### src/rtl/mem_access_stage_pkg.sv
// Shared definitions for the MEM-stage load/store unit: register names,
// memory funct3 encodings and the MEM-stage FSM state type.
package mem_access_stage_pkg;

    typedef logic [4:0] regName_t;

    // Load encodings. Stores reuse the same low bits for their width.
    typedef enum logic [2:0] {
        LB  = 3'b000,
        LH  = 3'b001,
        LW  = 3'b010,
        LBU = 3'b100,
        LHU = 3'b101
    } memFunct3_t;

    localparam memFunct3_t SB = LB;
    localparam memFunct3_t SH = LH;
    localparam memFunct3_t SW = LW;

    typedef enum logic [1:0] {
        IDLE        = 2'd0,
        WAIT_GNT    = 2'd1,
        WAIT_RVALID = 2'd2,
        DONE        = 2'd3
    } memState_t;

endpackage

### src/rtl/mem_access_stage_align.sv
// mem_lane_align: combinational byte-lane logic for the MEM stage.
// Builds store byte enables and lane-replicated write data, and extracts and
// zero/sign-extends load data from the returned word. Also flags accesses
// whose low address bits do not suit the access width.
module mem_lane_align
    import mem_access_stage_pkg::*;
(
    input  logic [2:0]  funct3,
    input  logic [1:0]  off,
    input  logic [31:0] store_data,
    input  logic [31:0] rdata,
    output logic [3:0]  be,
    output logic [31:0] wdata,
    output logic [31:0] load_data,
    output logic        misaligned
);

    memFunct3_t  f3;
    logic [7:0]  rbyte [4];
    logic [7:0]  sel_byte;
    logic [15:0] sel_half;

    assign f3 = memFunct3_t'(funct3);

    genvar gi;
    generate
        for (gi = 0; gi < 4; gi++) begin : g_lane
            assign rbyte[gi] = rdata[8*gi +: 8];
        end
    endgenerate

    assign sel_byte = rbyte[off];
    // Halfwords only ever use the upper or lower half; off[0] is ignored.
    assign sel_half = off[1] ? rdata[31:16] : rdata[15:0];

    // Width decode drives enables, write replication and load extension.
    always_comb begin
        be         = 4'hF;
        wdata      = store_data;
        load_data  = rdata;
        misaligned = 1'b0;
        case (f3)
            LB, LBU: begin
                be        = 4'b0001 << off;
                wdata     = {4{store_data[7:0]}};
                load_data = (f3 == LB) ? {{24{sel_byte[7]}}, sel_byte}
                                       : {24'b0, sel_byte};
            end
            LH, LHU: begin
                be         = 4'b0011 << {off[1], 1'b0};
                wdata      = {2{store_data[15:0]}};
                load_data  = (f3 == LH) ? {{16{sel_half[15]}}, sel_half}
                                        : {16'b0, sel_half};
                misaligned = off[0];
            end
            default: begin
                // Words (and unused encodings) always use all four lanes.
                be         = 4'hF;
                wdata      = store_data;
                load_data  = rdata;
                misaligned = |off;
            end
        endcase
    end

endmodule

### src/rtl/mem_access_stage.sv
// mem_access_stage: MEM-stage load/store unit between EX/MEM and MEM/WB.
// Issues one req/gnt/rvalid bus transaction per memory instruction, stalls the
// pipeline while it is in flight, and aborts after TIMEOUT_CYCLES without a
// response. Optional feature macro: MEM_MISALIGN_TRAP_EN (misaligned half/word
// accesses skip the bus and raise misalign_Out instead).
module mem_access_stage
    import mem_access_stage_pkg::*;
#(
    parameter int TIMEOUT_CYCLES = 64
) (
    input  logic        clk,
    input  logic        rstN,
    input  logic        memRead_In,
    input  logic        memWrite_In,
    input  logic [2:0]  funct3_In,
    input  logic [31:0] aluOut_In,
    input  logic [31:0] storeData_In,
    input  regName_t    rd_In,
    input  logic        regWrite_In,
    input  logic        memToReg_In,
    output logic        dmem_req,
    output logic        dmem_we,
    output logic [31:0] dmem_addr,
    output logic [3:0]  dmem_be,
    output logic [31:0] dmem_wdata,
    input  logic        dmem_gnt,
    input  logic        dmem_rvalid,
    input  logic [31:0] dmem_rdata,
    output logic        stallMem_Out,
    output logic [31:0] readD_Out,
    output logic [31:0] aluOut_Out,
    output regName_t    rd_Out,
    output logic        regWrite_Out,
    output logic        memToReg_Out,
    output logic        busErr_Out,
    output logic        misalign_Out
);

`ifdef MEM_MISALIGN_TRAP_EN
    localparam bit TRAP_EN = 1'b1;
`else
    localparam bit TRAP_EN = 1'b0;
`endif

    memState_t   state_reg, state_next;
    logic [7:0]  cnt_reg, cnt_next;
    logic [31:0] readD_reg, readD_next;
    logic        busErr_reg, busErr_next;
    logic        misalign_reg, misalign_next;

    logic        mem_op, is_store, in_gnt, tmo, trap;
    logic [3:0]  lane_be;
    logic [31:0] lane_wdata, lane_load;
    logic        lane_misaligned;

    mem_lane_align u_align (
        .funct3     (funct3_In),
        .off        (aluOut_In[1:0]),
        .store_data (storeData_In),
        .rdata      (dmem_rdata),
        .be         (lane_be),
        .wdata      (lane_wdata),
        .load_data  (lane_load),
        .misaligned (lane_misaligned)
    );

    // A request with both read and write set is handled as a load.
    assign mem_op   = memRead_In | memWrite_In;
    assign is_store = memWrite_In & ~memRead_In;
    assign in_gnt   = (state_reg == WAIT_GNT);
    assign tmo      = (cnt_reg == 8'(TIMEOUT_CYCLES - 1));
    assign trap     = TRAP_EN & lane_misaligned;

    // Bus outputs are only driven while a request is outstanding.
    assign dmem_req   = in_gnt;
    assign dmem_we    = in_gnt & is_store;
    assign dmem_addr  = in_gnt ? {aluOut_In[31:2], 2'b00} : 32'h0;
    assign dmem_be    = in_gnt ? lane_be : 4'h0;
    assign dmem_wdata = (in_gnt && is_store) ? lane_wdata : 32'h0;

    assign readD_Out    = readD_reg;
    assign aluOut_Out   = aluOut_In;
    assign rd_Out       = rd_In;
    assign memToReg_Out = memToReg_In;
    assign busErr_Out   = busErr_reg;
    assign misalign_Out = misalign_reg;
    // An aborted or trapped access must never write back.
    assign regWrite_Out = regWrite_In & ~(busErr_reg | misalign_reg);

    // State register and registered status/data.
    always_ff @(posedge clk or negedge rstN) begin
        if (!rstN) begin
            state_reg    <= IDLE;
            cnt_reg      <= 8'd0;
            readD_reg    <= 32'h0;
            busErr_reg   <= 1'b0;
            misalign_reg <= 1'b0;
        end else begin
            state_reg    <= state_next;
            cnt_reg      <= cnt_next;
            readD_reg    <= readD_next;
            busErr_reg   <= busErr_next;
            misalign_reg <= misalign_next;
        end
    end

    // Next-state, stall and capture logic; response wins over timeout.
    always_comb begin
        state_next    = state_reg;
        readD_next    = readD_reg;
        busErr_next   = 1'b0;
        misalign_next = 1'b0;
        stallMem_Out  = 1'b0;
        cnt_next      = 8'd0;
        case (state_reg)
            IDLE: begin
                readD_next = 32'h0;
                if (mem_op) begin
                    stallMem_Out = 1'b1;
                    if (trap) begin
                        state_next    = DONE;
                        misalign_next = 1'b1;
                    end else begin
                        state_next = WAIT_GNT;
                    end
                end
            end
            WAIT_GNT: begin
                stallMem_Out = 1'b1;
                if (dmem_gnt) begin
                    state_next = memRead_In ? WAIT_RVALID : DONE;
                end else if (tmo) begin
                    state_next  = DONE;
                    busErr_next = 1'b1;
                end
            end
            WAIT_RVALID: begin
                stallMem_Out = 1'b1;
                if (dmem_rvalid) begin
                    readD_next = lane_load;
                    state_next = DONE;
                end else if (tmo) begin
                    state_next  = DONE;
                    busErr_next = 1'b1;
                end
            end
            DONE: begin
                readD_next = 32'h0;
                state_next = IDLE;
            end
            default: begin
                state_next = IDLE;
            end
        endcase
        // Count cycles spent in a wait state; restart on every state entry.
        if (state_next == state_reg && (state_reg == WAIT_GNT || state_reg == WAIT_RVALID)) begin
            cnt_next = cnt_reg + 8'd1;
        end
    end

endmodule

### config.mk
export PLATFORM = asap7
export DESIGN_NAME = mem_access_stage
export DESIGN_NICKNAME = d
export VERILOG_FILES = /design/src/rtl/mem_access_stage_pkg.sv /design/src/rtl/mem_access_stage_align.sv /design/src/rtl/mem_access_stage.sv
export SDC_FILE = /design/constraint.sdc
export NUM_CORES = 1
export LEC_CHECK = 0
export BUFFER_PORTS_ARGS = -buffer_cell BUFx4_ASAP7_75t_R
export CORE_MARGIN = 1
export CORE_UTILIZATION = 36
export CORNER = BC
export CTS_BUF_LIST = BUFx16f_ASAP7_75t_R
export CTS_CLUSTER_DIAMETER = 40
export CTS_CLUSTER_SIZE = 14
export DETAILED_ROUTE_END_ITERATION = 8
export PLACE_DENSITY_LB_ADDON = 0.08
export SYNTH_ARGS = -nofsm -noshare
export SYNTH_HDL_FRONTEND = slang
export SYNTH_SLANG_ARGS = --single-unit
### constraint.sdc
# times in ps, capacitances in fF
create_clock -name clk -period 150 [get_ports clk]
set_input_delay 7.5 -clock clk [delete_from_list [all_inputs] [get_ports clk]]
set_output_delay 7.5 -clock clk [all_outputs]
set_load 0.5 [all_outputs]
==> results.py, run 1 <==
metrics = {
    "run_status": {
        "outcome": "complete, but fails checks",
        "violations": "setup timing",
    },
    "pwr": {
        "switching_share_pct": 35.4,
        "p_clk_share_pct": 18.6,
        "p_comb_share_pct": 65.1,
        "seqPwrFrac_pct": 16.3,
        "p_int_w": 0.00175,
        "ir_drop_mv": 11.1,
        "power_density_mw_per_mm2": 30100,
        "power_w": 0.00271,
        "leakage_nw": 61.7,
        "power.net_switching_w": 0.000961,
    },
    "synth": {
        "synth_area_um2": 54.6,
        "synth_seq_area_share_pct": 29.9,
        "yosys.cell_types.count": 31,
        "yosys_warnings": 1,
        "avgSynthCellArea_um2": 0.114,
        "syn_inst": 480,
        "synth_seq_cells": 43,
    },
    "final_layout": {
        "layout_common_cells": "BUFx4 (208), AO21x1 (60), INVx1 (56)",
        "areaGrowthSynthToFinish_pct": 65.0,
        "num_antenna_cells": 0,
        "drive_gt1_share_pct": 57.0,
        "largest_register_ff_count": 32,
        "nets": 877,
        "layout_commonest_cell": "BUFx4",
        "num-fill-cells": 835,
    },
    "placed_design": {
        "dp_hpwl_mm": 1.49,
        "place.gp.congestion": 0.569,
        "port_buffers": 240,
        "place_ws_ps": -13.6,
    },
    "clocking": {
        "clk_latency_ps": 33,
        "root_buffer": "BUFx16f",
        "clockBufferDepth": 2,
        "cts_tree": "done",
        "cts_num_sinks": 43,
        "cts_inserted_buffers": 5,
        "clock_tree.htree_level_count": 2,
        "clk_pin_slew_worst_paths_ps": 10,
    },
    "floorplanning": {
        "die_h_um": 14.3,
        "rows": 45,
        "floorplan.initialDensity_pct": 36.7,
        "core_um2": 149,
        "io_pins": 256,
        "die_x_um": 14.3,
        "dieArea_um2": 205,
    },
    "sta": {
        "rsz0062_at_grt": "yes",
        "tightest_slew_ps": 106,
        "layout_min_cycle_time_ps": 183,
        "max_freq_mhz": 5460,
        "period_share_pct": 122,
        "hold_viol_final": 0,
        "fin_skew_ps": 2.24,
        "maxSlewHeadroom_pct": 66.9,
        "setup_ws_ps": -33.3,
        "setup_viol": 112,
        "slew_viol_final": 0,
    },
    "global_route": {
        "grtUsagem4_pct": 4.24,
        "busiest_layer": "M3",
        "grtUsagem3_pct": 22.4,
        "grt-ovfl-total": 0,
        "grt_pass1_wl_mm": 2.87,
        "grt_start_max_net_pins": 44,
        "grt_usage_pct": 10.9,
        "use_m2_pct": 21.9,
        "grt_pass1_vias": 5456,
    },
    "worst_setup_path": {
        "crit_required_ps": 167,
        "cp_cell_sequence": "BUFx3 > INVx2 > BUFx3 > AND2x4 > AOI21x1 > BUFx6f > OAI22x1",
        "end_kind": "flop",
        "endpoint": "readD_Out[30]$_DFFE_PN0P_",
        "crit_path_max_fanout": 16,
        "setup.worst_path.class": "reg -> reg",
        "worstPathArrival_ps": 200,
        "r2r-end": "readD_Out[30]$_DFFE_PN0P_",
        "crit_start": "state_reg[1]$_DFF_PN0_",
        "cp_slowest_cell": "DFFASRHQNx1",
        "rrSetupSlack_ps": -33,
        "rr_startpoint": "state_reg[1]$_DFF_PN0_",
        "cp_slowest_stage_delay_ps": 48,
        "cpMostUsedCell": "BUFx3",
        "startpoint_type": "flop",
        "rr_worst_depth": 7,
    },
    "routing": {
        "firstDrtPassIters": 3,
        "wirelength_mm": 1.89,
        "via_count": 5650,
        "ant_nets": 0,
        "wire_per_inst_um": 2.21,
        "drtIter0Drc": 93,
        "drc": 0,
        "viasPerCell": 6.60,
    },
    "run": {
        "cap_violations": 0,
    },
    "min_path": {
        "hp-class": "in -> reg",
    },
}
[power groups by stage]
| stage | logic, W | registers [W] | clock network [W] |
|---|---|---|---|
| 4_1_cts | 0.00172 | 0.000440 | 0.000508 |
| 3_5_place_dp | 0.00151 | 0.000445 | 0 |
| 3_3_place_gp | 0.00150 | 0.000446 | 0 |
| 5_1_grt | 0.00183 | 0.000446 | 0.000521 |
| 6_report | 0.00177 | 0.000442 | 0.000505 |
| 2_1_floorplan | 0.000839 | 0.000444 | 0 |
[what timing repair did]
action,CTS,global route
setup buffers,8,6
resized for setup,99,13
cloned,7,0
hold endpoints to repair,43,1
setup endpoints to repair,112,112
hold buffers,1,1
pin swaps,23,20
[how the worst min path moves through the flow]
stage / slack [ps] / cells past startpoint / startpoint / to
6_report: 3 / 3 / funct3_In[2] / readD_Out[22]$_DFFE_PN0P_
5_1_grt: 4 / 3 / funct3_In[2] / readD_Out[22]$_DFFE_PN0P_
2_1_floorplan: -9 / 0 / rstN / busErr_Out$_DFF_PN0_
3_3_place_gp: 15 / 0 / rd_In[0] / rd_Out[0]
3_5_place_dp: 15 / 0 / rd_In[0] / rd_Out[0]
4_1_cts: 3 / 3 / funct3_In[2] / readD_Out[22]$_DFFE_PN0P_
[metal layers]
layer	part of all wire, %	wire length [um]
M5	7.4	139
M2	34	644
M4	10	196
M3	48	909
M6	0	0
M7	0	0
[logic make-up after synthesis]
| group | synth area share (%) |
|---|---|
| xor+xnor | 0.588 |
| compound gates | 25.1 |
| buf+inv | 14.3 |
| simple gates | 29.9 |
| other cells | 0.160 |
| flops | 29.9 |
[Yosys cell counts, drive strengths merged]
cell	count	area [um^2]
OA211	17	1.98
AND2	68	6.07
NOR2	9	0.846
OAI21	2	0.233
AO222	7	1.22
OA21	6	0.612
NAND2	22	1.92
OAI22	24	3.50
DFFASRHQN	43	16.3
OR5	1	0.117
TIEHI	1	0.0437
AO21	61	5.35
AOI21	1	0.117
OR3	12	1.05
AND3	56	4.90
NAND3	1	0.292
XOR2	2	0.321
TIELO	1	0.0437
AO32	1	0.117
OR2	12	1.05
BUF	70	5.26
AOI22	3	0.437
AO22	1	0.131
INV	58	2.57
OR4	1	0.102
[area by class of cell]
cell class	instances	area, um^2	area share (%)
timing repair buffer	302	32.6	36.2
multi-input combinational	309	32.1	35.6
sequential	43	16.3	18.1
tap	90	2.62	2.91
inverter	58	2.57	2.85
tie	46	2.01	2.23
clock buffer	5	1.60	1.78
clock inverter	3	0.233	0.259
[stage by stage]
stage	setup TNS (ps)	area (um^2)	hold WS [ps]	util (%)	instances
2_1_floorplan	-332	57.1	-9.40	-	524
3_3_place_gp	-498	82.6	15.0	55.5	827
3_5_place_dp	-556	82.6	15.0	55.5	827
4_1_cts	-2447	88.9	2.61	59.7	850
5_1_grt	-3004	90.1	3.77	60.5	856
6_report	-2568	90.1	3.33	60.5	856
[worst max-delay path: cells and delay by family (launching register included)]
kind	cells	cell delay, ps
buffers and inverters	4	63
and+or+nand+nor	1	14
AOI/OAI and AO/OA	2	32
DFF	1	48
No activity file was read; power rests on OpenSTA's default activity.
==> run 2, diff against run 1 <==
Settings changed: RECOVER_POWER set to 25.
==> run 2 against run 1 <==
The run still ends with setup timing unresolved. Setup slack did not move. Non-clock buffer count did not move. Fmax did not move. Clock skew did not move. Register-to-register slack barely moved. Critical endpoint unchanged.
==> results.py, run 2 (synthesized netlist as in run 1, its figures left out) <==
metrics = {
    "final_layout": {
        "layout_commonest_cell": "BUFx4",
        "areaGrowthSynthToFinish_pct": 65.0,
        "layout_common_cells": "BUFx4 (207), AO21x1 (60), INVx1 (56)",
        "nets": 877,
        "largest_register_ff_count": 32,
        "num_antenna_cells": 0,
        "drive_gt1_share_pct": 57.0,
    },
    "sta": {
        "setup_viol": 112,
        "maxSlewHeadroom_pct": 49.5,
        "max_freq_mhz": 5460,
        "rsz0062_at_grt": "yes",
        "fin_skew_ps": 2.24,
        "period_share_pct": 122,
        "hold_viol_final": 0,
        "finalSetupTns_ps": -2568,
        "slew_viol_final": 0,
        "layout_min_cycle_time_ps": 183,
        "tightest_slew_ps": 162,
        "setup_ws_ps": -33.3,
    },
    "clocking": {
        "cts_tree": "done",
        "cts_inserted_buffers": 5,
        "cts_num_sinks": 43,
        "root_buffer": "BUFx16f",
        "clk_latency_ps": 33,
        "clk_pin_slew_worst_paths_ps": 10,
        "clockBufferDepth": 2,
        "clock_tree.htree_level_count": 2,
    },
    "worst_setup_path": {
        "crit_path_max_fanout": 16,
        "worstPathArrival_ps": 200,
        "r2r-end": "readD_Out[30]$_DFFE_PN0P_",
        "cp_slowest_cell": "DFFASRHQNx1",
        "end_kind": "flop",
        "startpoint_type": "flop",
        "rr_startpoint": "state_reg[1]$_DFF_PN0_",
        "cp_cell_sequence": "BUFx3 > INVx2 > BUFx3 > AND2x4 > AOI21x1 > BUFx6f > OAI22x1",
        "crit_start": "state_reg[1]$_DFF_PN0_",
        "rr_worst_depth": 7,
        "rrSetupSlack_ps": -33,
        "setup.worst_path.class": "reg -> reg",
        "crit_required_ps": 167,
        "cpMostUsedCell": "BUFx3",
        "cp_slowest_stage_delay_ps": 48,
    },
    "global_route": {
        "grt-ovfl-total": 0,
        "grt_pass1_wl_mm": 2.87,
        "grt_start_max_net_pins": 44,
        "grt_pass1_vias": 5456,
        "grt_usage_pct": 10.9,
    },
    "pwr": {
        "ir_drop_mv": 11.1,
        "power_density_mw_per_mm2": 30100,
        "leakage_nw": 61.7,
    },
    "floorplanning": {
        "dieArea_um2": 205,
        "die_x_um": 14.3,
        "die_h_um": 14.3,
        "core_um2": 149,
        "floorplan.initialDensity_pct": 36.7,
        "rows": 45,
        "io_pins": 256,
    },
    "min_path": {
        "hp-start": "funct3_In[2]",
        "hp-class": "in -> reg",
        "hold_path_end": "readD_Out[22]$_DFFE_PN0P_",
        "hold_depth": 3,
    },
    "routing": {
        "drc": 0,
        "wirelength_mm": 1.89,
        "via_count": 5650,
        "wire_per_inst_um": 2.21,
        "firstDrtPassIters": 3,
        "ant_nets": 0,
        "viasPerCell": 6.60,
        "drtIter0Drc": 93,
    },
    "placed_design": {
        "place_ws_ps": -13.6,
        "place.gp.congestion": 0.569,
        "port_buffers": 240,
        "dp_hpwl_mm": 1.49,
    },
    "run_status": {
        "violations": "setup timing",
        "outcome": "complete, but fails checks",
    },
    "run": {
        "cap_violations": 0,
    },
}
[run 2: changes by cell type in the layout (fill, tap and decap cells not counted)]
cell	change
BUFx4	-1
BUFx2	+1
[run 2: area by class of cell]
cell class                      instances  area [um^2]
Tie cell                               46         2.01
Fill cell                             836         58.9
Sequential cell                        43         16.3
Clock inverter                          3        0.233
Tap cell                               90         2.62
Clock buffer                            5         1.60
Inverter                               58         2.57
Timing Repair Buffer                  302         32.6
Multi-Input combinational cell        309         32.1
[run 2: worst max path at each step]
stage,end,slack [ps],cells after the start
after floorplan,cnt_reg[7]$_DFF_PN0_,-18,4
after global routing,dmem_wdata[18],-36,6
final,readD_Out[30]$_DFFE_PN0P_,-33,7
after global placement,readD_Out[2]$_DFFE_PN0P_,-13,7
after CTS,dmem_wdata[3],-31,6
after detailed placement,readD_Out[3]$_DFFE_PN0P_,-14,7
[run 2: what timing repair did]
| action | CTS | global route |
|---|---|---|
| setup endpoints to repair | 112 | 112 |
| cloned | 7 | 0 |
| setup buffers | 8 | 6 |
| resized for setup | 99 | 13 |
| hold endpoints to repair | 43 | 1 |
| pin swaps | 23 | 20 |
| hold buffers | 1 | 1 |
[run 2: stage by stage]
step | cells | hold WS, ps | instance area, um^2 | utilization [%] | total power [W]
2_1_floorplan | 524 | -9.40 | 57.1 | - | 0.00128
3_3_place_gp | 827 | 15.0 | 82.6 | 55.5 | 0.00195
3_5_place_dp | 827 | 15.0 | 82.6 | 55.5 | 0.00196
4_1_cts | 850 | 2.61 | 88.9 | 59.7 | 0.00267
5_1_grt | 856 | 3.77 | 90.0 | 60.5 | 0.00280
6_report | 856 | 3.33 | 90.0 | 60.5 | 0.00271
[run 2: layer usage]
layer	GRT usage [%]	part of all wire (%)	routed length, um	vias up
M7	0	0	0	-
M6	0	0	0	0
M5	4.64	7.4	139	0
M4	4.24	10	196	165
M3	22.4	48	909	438
M2	21.9	34	644	2946
M1	-	-	-	2101
[run 2: where the power goes]
group	leakage [nW]	switching, W	internal, W
clock network	1.79	0.000191	0.000314
registers	4.37	0.0000606	0.000382
logic	55.5	0.000710	0.00106
[run 2: critical path: cells and delay by family, from the launching register on]
family / cells / cell delay (ps)
flip-flops: 1 / 48
buffers and inverters: 4 / 63
AO/OA/AOI/OAI: 2 / 32
AND/OR/NAND/NOR: 1 / 14
==> run 3, diff against run 2 <==
Settings changed: GPL_TIMING_DRIVEN set to 0.
==> run 3 against run 2 <==
The run still ends with setup timing unresolved. Clock skew is 0.64 ps lower. Count of clock-buffer cells in the layout did not move. Cell area rose by 3.5%. Critical path depth decreased by 1. Sequential cell count stayed put. Global-route usage shrank 0.15 points. Largest power group unchanged. Highest routed layer unchanged.
==> results.py, run 3 (synthesized netlist as in run 1, its figures left out) <==
metrics = {
    "sta": {
        "fin_skew_ps": 1.60,
        "maxSlewHeadroom_pct": 54.2,
        "setup_ws_ps": -38.9,
        "rsz0062_at_grt": "yes",
        "period_share_pct": 126,
        "hold-worst-slack_ps": 5.06,
        "setup_viol": 111,
        "finalSetupTns_ps": -3191,
        "hold_viol_final": 0,
        "layout_min_cycle_time_ps": 189,
        "slew_viol_final": 0,
        "max_freq_mhz": 5290,
        "tightest_slew_ps": 147,
    },
    "clocking": {
        "cts_inserted_buffers": 5,
        "root_buffer": "BUFx16f",
        "clockBufferDepth": 2,
        "cts_tree": "done",
        "clk_pin_slew_worst_paths_ps": 9,
        "clk_latency_ps": 32,
        "cts_num_sinks": 43,
        "clock_tree.htree_level_count": 2,
    },
    "pwr": {
        "power_density_mw_per_mm2": 31200,
        "leakage_nw": 63.0,
        "ir_drop_mv": 11.2,
    },
    "worst_setup_path": {
        "cp_cell_sequence": "INVx2 > AND2x4 > AND3x4 > BUFx3 > AND2x2 > BUFx4",
        "startpoint_type": "flop",
        "rrSetupSlack_ps": -35,
        "crit_required_ps": 143,
        "worstPathArrival_ps": 181,
        "crit_cells": 6,
        "cp_top_family": "simple AND/OR/NAND/NOR gates",
        "cp_slowest_cell": "DFFASRHQNx1",
        "end_kind": "output port",
        "crit_buf_inv": 3,
        "rr_worst_depth": 6,
        "cp_slowest_stage_delay_ps": 46,
        "setup.worst_path.class": "reg -> out",
        "crit_path_max_fanout": 6,
    },
    "routing": {
        "firstDrtPassIters": 3,
        "ant_nets": 0,
        "via_count": 5786,
        "drc": 0,
        "wl_m3_um": 888,
        "m4_length_um": 206,
        "drtIter0Drc": 93,
        "wirelength_mm": 1.90,
        "viasPerCell": 6.41,
        "wl_m2_um": 647,
        "wire_per_inst_um": 2.11,
    },
    "min_path": {
        "hold_depth": 3,
        "hp-class": "in -> reg",
    },
    "final_layout": {
        "num_antenna_cells": 0,
        "layout.cells.non_filler": 902,
        "largest_register_ff_count": 32,
        "layout_commonest_cell": "BUFx4",
        "areaGrowthSynthToFinish_pct": 70.8,
        "layout_common_cells": "BUFx4 (206), AND2x2 (63), AO21x1 (60)",
        "drive_gt1_share_pct": 59.4,
        "nets": 923,
    },
    "floorplanning": {
        "dieArea_um2": 205,
        "floorplan.initialDensity_pct": 36.7,
        "io_pins": 256,
        "rows": 45,
        "die_h_um": 14.3,
        "core_um2": 149,
        "die_x_um": 14.3,
    },
    "global_route": {
        "grt_pass1_wl_mm": 2.84,
        "grt_start_max_net_pins": 44,
        "grt_pass1_vias": 5479,
        "grt_usage_pct": 10.8,
        "grt-ovfl-total": 0,
    },
    "placed_design": {
        "dp_hpwl_mm": 1.53,
        "port_buffers": 246,
        "placed_cells": 860,
        "place_ws_ps": -37.9,
        "place.gp.congestion": 0.585,
    },
    "run": {
        "cap_violations": 0,
    },
    "run_status": {
        "outcome": "complete, but fails checks",
        "violations": "setup timing",
    },
}
==> run 3: cell count changes in the layout (fill, tap and decap cells not counted), moves of 4 or more <==
cell     change
BUFx4f      +17
BUFx6f       -6
BUFx3       -16
BUFx2       +50
AND2x2      +12
BUFx12f      +4
AND2x4      -12
==> run 3: area by class of cell <==
cell class,instances,area (um^2)
clock buffer,5,1.60
sequential,43,16.3
tap,90,2.62
buffer,66,5.83
timing repair buffer,284,31.1
clock inverter,3,0.190
fill,826,55.7
inverter,58,2.60
tie,46,2.01
multi-input combinational,307,31.0
==> run 3: tightest hold or removal path, cell delays in order <==
cell,delay [ps]
BUFx4,18
AO21x1,15
OAI22x1,7
==> run 3: metrics by stage <==
step                      area [um^2]  utilization [%]  total power, W
after floorplan                  57.1                -         0.00128
after global placement           84.9             57.0         0.00192
after detailed placement         84.9             57.0         0.00193
after CTS                        89.3             60.0         0.00260
after global routing             93.2             62.6         0.00300
final                            93.2             62.6         0.00291
==> run 3: report_power, final <==
part / total, W / internal, W / switching, W / leakage (nW)
Clock: 0.000491 / 0.000311 / 0.000180 / 1.74
Sequential: 0.000441 / 0.000382 / 0.0000589 / 4.37
Combinational: 0.00198 / 0.00122 / 0.000760 / 56.9
==> run 3: path summary, 6_finish.rpt <==
path	startpoint	endpoint
min in group asynchronous	rstN	cnt_reg[0]$_DFF_PN0_
setup / recovery	state_reg[0]$_DFF_PN0_	dmem_wdata[0]
setup reg to reg	state_reg[1]$_DFF_PN0_	readD_Out[8]$_DFFE_PN0P_
hold / removal	funct3_In[2]	readD_Out[23]$_DFFE_PN0P_
max in group asynchronous	rstN	readD_Out[13]$_DFFE_PN0P_
hold reg to reg	readD_Out[13]$_DFFE_PN0P_	readD_Out[13]$_DFFE_PN0P_
==> run 3: repair_timing <==
item / in CTS / in global routing
gates cloned: 4 / 4
gates resized for setup: 39 / 77
endpoints found under the setup margin: 112 / 112
hold endpoints to repair: 43 / 0
setup buffers: 15 / 15
hold buffers: 1 / 0
pin swaps: 10 / 21
==> run 3: per-layer routing <==
metal | vias to the layer above | share of wire, % | global-route usage (%)
M1 | 2189 | - | -
M2 | 2942 | 34 | 21.4
M3 | 484 | 47 | 21.6
M4 | 171 | 11 | 4.49
M5 | 0 | 8.3 | 5.06
M6 | 0 | 0 | 0
M7 | - | 0 | 0
